$ cat src/rtl/jk_bank_arbiter.sv
// rtl/jk_bank_arbiter.sv - two-requester arbiter driving a JK flip-flop bank (optional macro: JKC_FIXED_PRIO_EN)
module jk_bank_arbiter #(
    parameter int WIDTH = 8
) (
    input  logic             clk,
    input  logic             rst_n,
    input  logic             req0,
    input  logic             req1,
    input  logic [1:0]       op0,
    input  logic [1:0]       op1,
    input  logic [WIDTH-1:0] mask0,
    input  logic [WIDTH-1:0] mask1,
    input  logic [WIDTH-1:0] q,
    output logic [WIDTH-1:0] j,
    output logic [WIDTH-1:0] k,
    output logic             gnt0,
    output logic             gnt1,
    output logic [WIDTH-1:0] rdata,
    output logic             busy
);

    typedef enum logic [1:0] {
        S_IDLE   = 2'd0,
        S_APPLY  = 2'd1,
        S_SETTLE = 2'd2,
        S_DONE   = 2'd3
    } state_t;

    state_t           r_state;
    state_t           w_state_nxt;
    logic             r_id;
    logic [WIDTH-1:0] r_j;
    logic [WIDTH-1:0] r_k;
    logic             r_gnt0;
    logic             r_gnt1;
    logic [WIDTH-1:0] r_rdata;

    logic             w_any_req;
    logic             w_accept;
    logic             w_win_id;
    logic [1:0]       w_win_op;
    logic [WIDTH-1:0] w_win_mask;
    logic [WIDTH-1:0] w_j_d;
    logic [WIDTH-1:0] w_k_d;
    logic             w_gnt0_d;
    logic             w_gnt1_d;

    assign w_any_req = req0 | req1;
    assign w_accept  = (r_state == S_IDLE) && w_any_req;

`ifdef JKC_FIXED_PRIO_EN
    // Requester 0 wins whenever it asks; requester 1 only when alone.
    assign w_win_id = ~req0;
`else
    logic r_ptr;

    // On a tie the pointer picks; a lone requester always wins.
    assign w_win_id = (req0 && req1) ? r_ptr : req1;

    // Pointer favours the requester not served by the latest accept.
    always_ff @(posedge clk) begin
        if (!rst_n) begin
            r_ptr <= 1'b0;
        end else if (w_accept) begin
            r_ptr <= ~w_win_id;
        end
    end
`endif

    assign w_win_op   = w_win_id ? op1   : op0;
    assign w_win_mask = w_win_id ? mask1 : mask0;

    // State register.
    always_ff @(posedge clk) begin
        if (!rst_n) begin
            r_state <= S_IDLE;
        end else begin
            r_state <= w_state_nxt;
        end
    end

    // Next-state logic: fixed four-step walk once a request is accepted.
    always_comb begin
        w_state_nxt = r_state;
        case (r_state)
            S_IDLE:   if (w_any_req) w_state_nxt = S_APPLY;
            S_APPLY:  w_state_nxt = S_SETTLE;
            S_SETTLE: w_state_nxt = S_DONE;
            S_DONE:   w_state_nxt = S_IDLE;
            default:  w_state_nxt = S_IDLE;
        endcase
    end

    // Output decode: op bit 1 drives J, op bit 0 drives K, both gated by the mask,
    // so the opcode and mask are captured straight into the J/K registers at accept.
    always_comb begin
        w_j_d    = '0;
        w_k_d    = '0;
        w_gnt0_d = 1'b0;
        w_gnt1_d = 1'b0;
        if (w_accept) begin
            w_j_d = w_win_op[1] ? w_win_mask : '0;
            w_k_d = w_win_op[0] ? w_win_mask : '0;
        end
        if (r_state == S_SETTLE) begin
            w_gnt0_d = ~r_id;
            w_gnt1_d = r_id;
        end
    end

    // Registered outputs, winner id and read-back capture at the end of SETTLE.
    always_ff @(posedge clk) begin
        if (!rst_n) begin
            r_id    <= 1'b0;
            r_j     <= '0;
            r_k     <= '0;
            r_gnt0  <= 1'b0;
            r_gnt1  <= 1'b0;
            r_rdata <= '0;
        end else begin
            r_j    <= w_j_d;
            r_k    <= w_k_d;
            r_gnt0 <= w_gnt0_d;
            r_gnt1 <= w_gnt1_d;
            if (w_accept) begin
                r_id <= w_win_id;
            end
            if (r_state == S_SETTLE) begin
                r_rdata <= q;
            end
        end
    end

    assign j     = r_j;
    assign k     = r_k;
    assign gnt0  = r_gnt0;
    assign gnt1  = r_gnt1;
    assign rdata = r_rdata;
    assign busy  = (r_state != S_IDLE);

endmodule

$ cat config.mk
export PLATFORM = ihp-sg13g2
export DESIGN_NAME = jk_bank_arbiter
export DESIGN_NICKNAME = d
export VERILOG_FILES = /design/src/rtl/jk_bank_arbiter.sv
export SDC_FILE = /design/constraint.sdc
export NUM_CORES = 1
export LEC_CHECK = 0
export BUFFER_PORTS_ARGS = -buffer_cell sg13g2_buf_2
export CELL_PAD_IN_SITES_DETAIL_PLACEMENT = 1
export CELL_PAD_IN_SITES_GLOBAL_PLACEMENT = 2
export CORE_ASPECT_RATIO = 0.9
export CORE_MARGIN = 20
export CORE_UTILIZATION = 31
export CTS_BUF_LIST = sg13g2_buf_8
export CTS_CLUSTER_DIAMETER = 100
export DETAILED_ROUTE_END_ITERATION = 8
export PLACE_DENSITY = 0.77
export SYNTH_ARGS = -nofsm -noshare
export SYNTH_HDL_FRONTEND = slang
export SYNTH_SLANG_ARGS = --single-unit
$ cat constraint.sdc
create_clock -name clk -period 1.4 [get_ports clk]
set_clock_uncertainty 0.05 [all_clocks]
set_input_delay 0.14 -clock clk [delete_from_list [all_inputs] [get_ports clk]]
set_output_delay 0.14 -clock clk [all_outputs]
set_load 0.05 [all_outputs]
==> reports/results.ini <==
[synth]
synth_comb_area_leader = simple AND/OR/NAND/NOR gates
synth_area_leaders = dfrbpq_1 52%, a21o_1 7.3%, nand2_1 6.5%, nand4_1 6.2%, a21oi_1 5.2%
synth-seq-cells = 30
yosys.area_share.simple_pct = 19.4
syn_avg_cell_area_um2 = 18.3
synth-xor-area-share_pct = 0.518
ys_warn_count = 1
syn_area_mm2 = 0.00280
netlist.area_leader.share_pct = 52.5
yosys.cell_types.count = 23
synth_seq_area_share_pct = 52.5
synth-compound-area-share_pct = 18.3
synthMuxAreaShare_pct = 0
synthCells = 153
yosysTopAreaCell = dfrbpq_1

[drt]
metal3_length_um = 2620
via_per_inst = 5.01
drcViolationCount = 0
highest_layer = Metal4
ant_nets = 0
wl_per_cell_um = 23.9
drtIter0Drc = 36
metal2_length_um = 3420
drt_wl_total_um = 6060
drtPass1Iterations = 4
vias = 1272
dr_wl_metal4_um = 19

[floorplan]
coreArea_mm2 = 0.00868
ios = 59
die_h_um = 130
die_w_um = 140
die-area_mm2 = 0.0182
fp-row-count = 23
initial_core_util_pct = 32.3
tapCellCount = 0

[clock_tree]
clk_pin_slew_ps = 20
cts.root.buffer_cell = buf_8
cts.path.max_buffers = 2
numCtsBuffers = 9
insertion_delay_ps = 170
cts_hold_buf = 0
cts_tree = done
clock_sinks = 30
h-tree-depth = 3
postCtsSetupBuffers = 0
cts_resized = 0

[global_routing]
grt-ovfl-total = 0
grtUsageTotal_pct = 4.80
grt_pass1_wl_um = 9370
grt_max_degree = 9
grt_pass1_vias = 1418
antenna_found_initial = 0

[timing]
tightestPinTransition_ps = 223
max_freq_mhz = 980
layout_setup_ws_ps = 380
drv_slew = 0
setup_viol = 0
fin_setup_tns_ps = 0
min_period_over_period_pct = 72.9
drv_fanout = 0
rsz0062_at_grt = no
slew_headroom_pct = 91.1
hold-worst-slack_ps = 93.3
fin_crit_ps = 1020
hold_viol = 0

[placement]
portBuffers = 58
place_ws_ps = 365
gp_congestion = 0.485
dp_hpwl_um = 4850

[pwr]
irDropWorstVdd_v = 0.00501
p_leak_nw = 310
power.density_mw_per_mm2 = 611

[setup_path]
crit_path_end_kind = flip-flop
crit_chain = nand2b_1 -> buf_2 -> buf_1 -> a21o_1 -> a21oi_2
start_kind = flip-flop
reg2reg_depth = 5
slowest_stage = nand2b_1
criticalPathCategory = reg2reg
cp.arrival_ps = 1010
critical_path_required_ps = 1390
cpPeakStageDelay_ps = 210
crit_fanout = 8

[run]
maxCapViolations = 0

[final_layout]
ff_latch_area_mm2 = 0.00147
final_core_util_pct = 41.9
nets = 286
nFillCells = 622
final_cell_mix = 59 x buf_2, 30 x dfrbpq_1, 30 x tiehi
final_common_cell = buf_2
drive_above_1_share_pct = 31.5
multi_input_area_mm2 = 0.00107
diodes = 0
area_growth_syn_to_layout_pct = 30.0

[min_path]
worst_hold_path_type = in2reg
hold_path_depth = 3

[run_status]
status = complete, no violations

## synthesized netlist by cell type (all sizes together)
| master | n |
|---|---|
| and3 | 1 |
| a21o | 16 |
| or2 | 1 |
| nand3 | 2 |
| dfrbpq | 30 |
| nand2 | 25 |
| tiehi | 1 |
| nand3b | 1 |
| nor3 | 1 |
| nand2b | 9 |
| o21ai | 2 |
| nor2b | 1 |
| nand4 | 16 |
| a21oi | 26 |
| nor2 | 4 |
| xnor2 | 1 |
| buf | 12 |
| inv | 4 |
## sequential cells by signal, summed over array words and instances, names as in the netlist
signal,flops
k,8
r_id,1
gnt1,1
r_ptr,1
j,8
rdata,8
r_state,2
gnt0,1
## critical path, delay by kind of cell, from the launching register on
family	cells	cell delay, ps
AND/OR/NAND/NOR	1	210
AO/OA/AOI/OAI	2	190
buffers and inverters	2	270
flip-flops	1	180
## worst paths after layout
path / to / start / slack [ps]
worst max-delay path: j[1]$_SDFF_PN0_ / r_ptr$_SDFFE_PN0P_ / 380
worst min-delay path: gnt0$_SDFF_PN0_ / rst_n / 90
worst min register to register: gnt0$_SDFF_PN0_ / r_id$_SDFFE_PN0P_ / 210
worst max register to register: j[1]$_SDFF_PN0_ / r_ptr$_SDFFE_PN0P_ / 380
## routing by layer
metal,vias to the layer above,global-route usage [%]
Metal5,-,0
Metal4,0,0
Metal3,8,7.92
Metal2,535,11.7
Metal1,729,-
## cell type report
type	instances	share of cell area (%)
clock buffers	9	5.83
clock inverters	2	0.299
inverters	4	0.598
multi-input cells	106	29.4
flip-flops and latches	30	40.4
tie cells	30	5.98
repair buffers	73	17.5
## report_power, final
group	switching [mW]	internal, mW
clock network	0.240	0.474
registers	0.0139	1.22
logic	0.178	0.0971
total	0.432	1.79
## per-stage QoR
| step | instance area, µm² | total power, mW | std cells |
|---|---|---|---|
| 4_1_cts | 3640 | 2.25 | 254 |
| 6_report | 3640 | 2.22 | 254 |
| 2_1_floorplan | 3010 | 1.46 | 182 |
| 3_3_place_gp | 3420 | 1.52 | 243 |
| 3_5_place_dp | 3420 | 1.52 | 243 |
| 5_1_grt | 3640 | 2.31 | 254 |
## logic make-up after synthesis
group / Yosys count
DFF: 30
xor gates and xnor gates: 1
other: 1
buffers and inverters: 16
and+or+nand+nor: 61
AOI/OAI and AO/OA: 44
(Power assumes the default switching activity.)
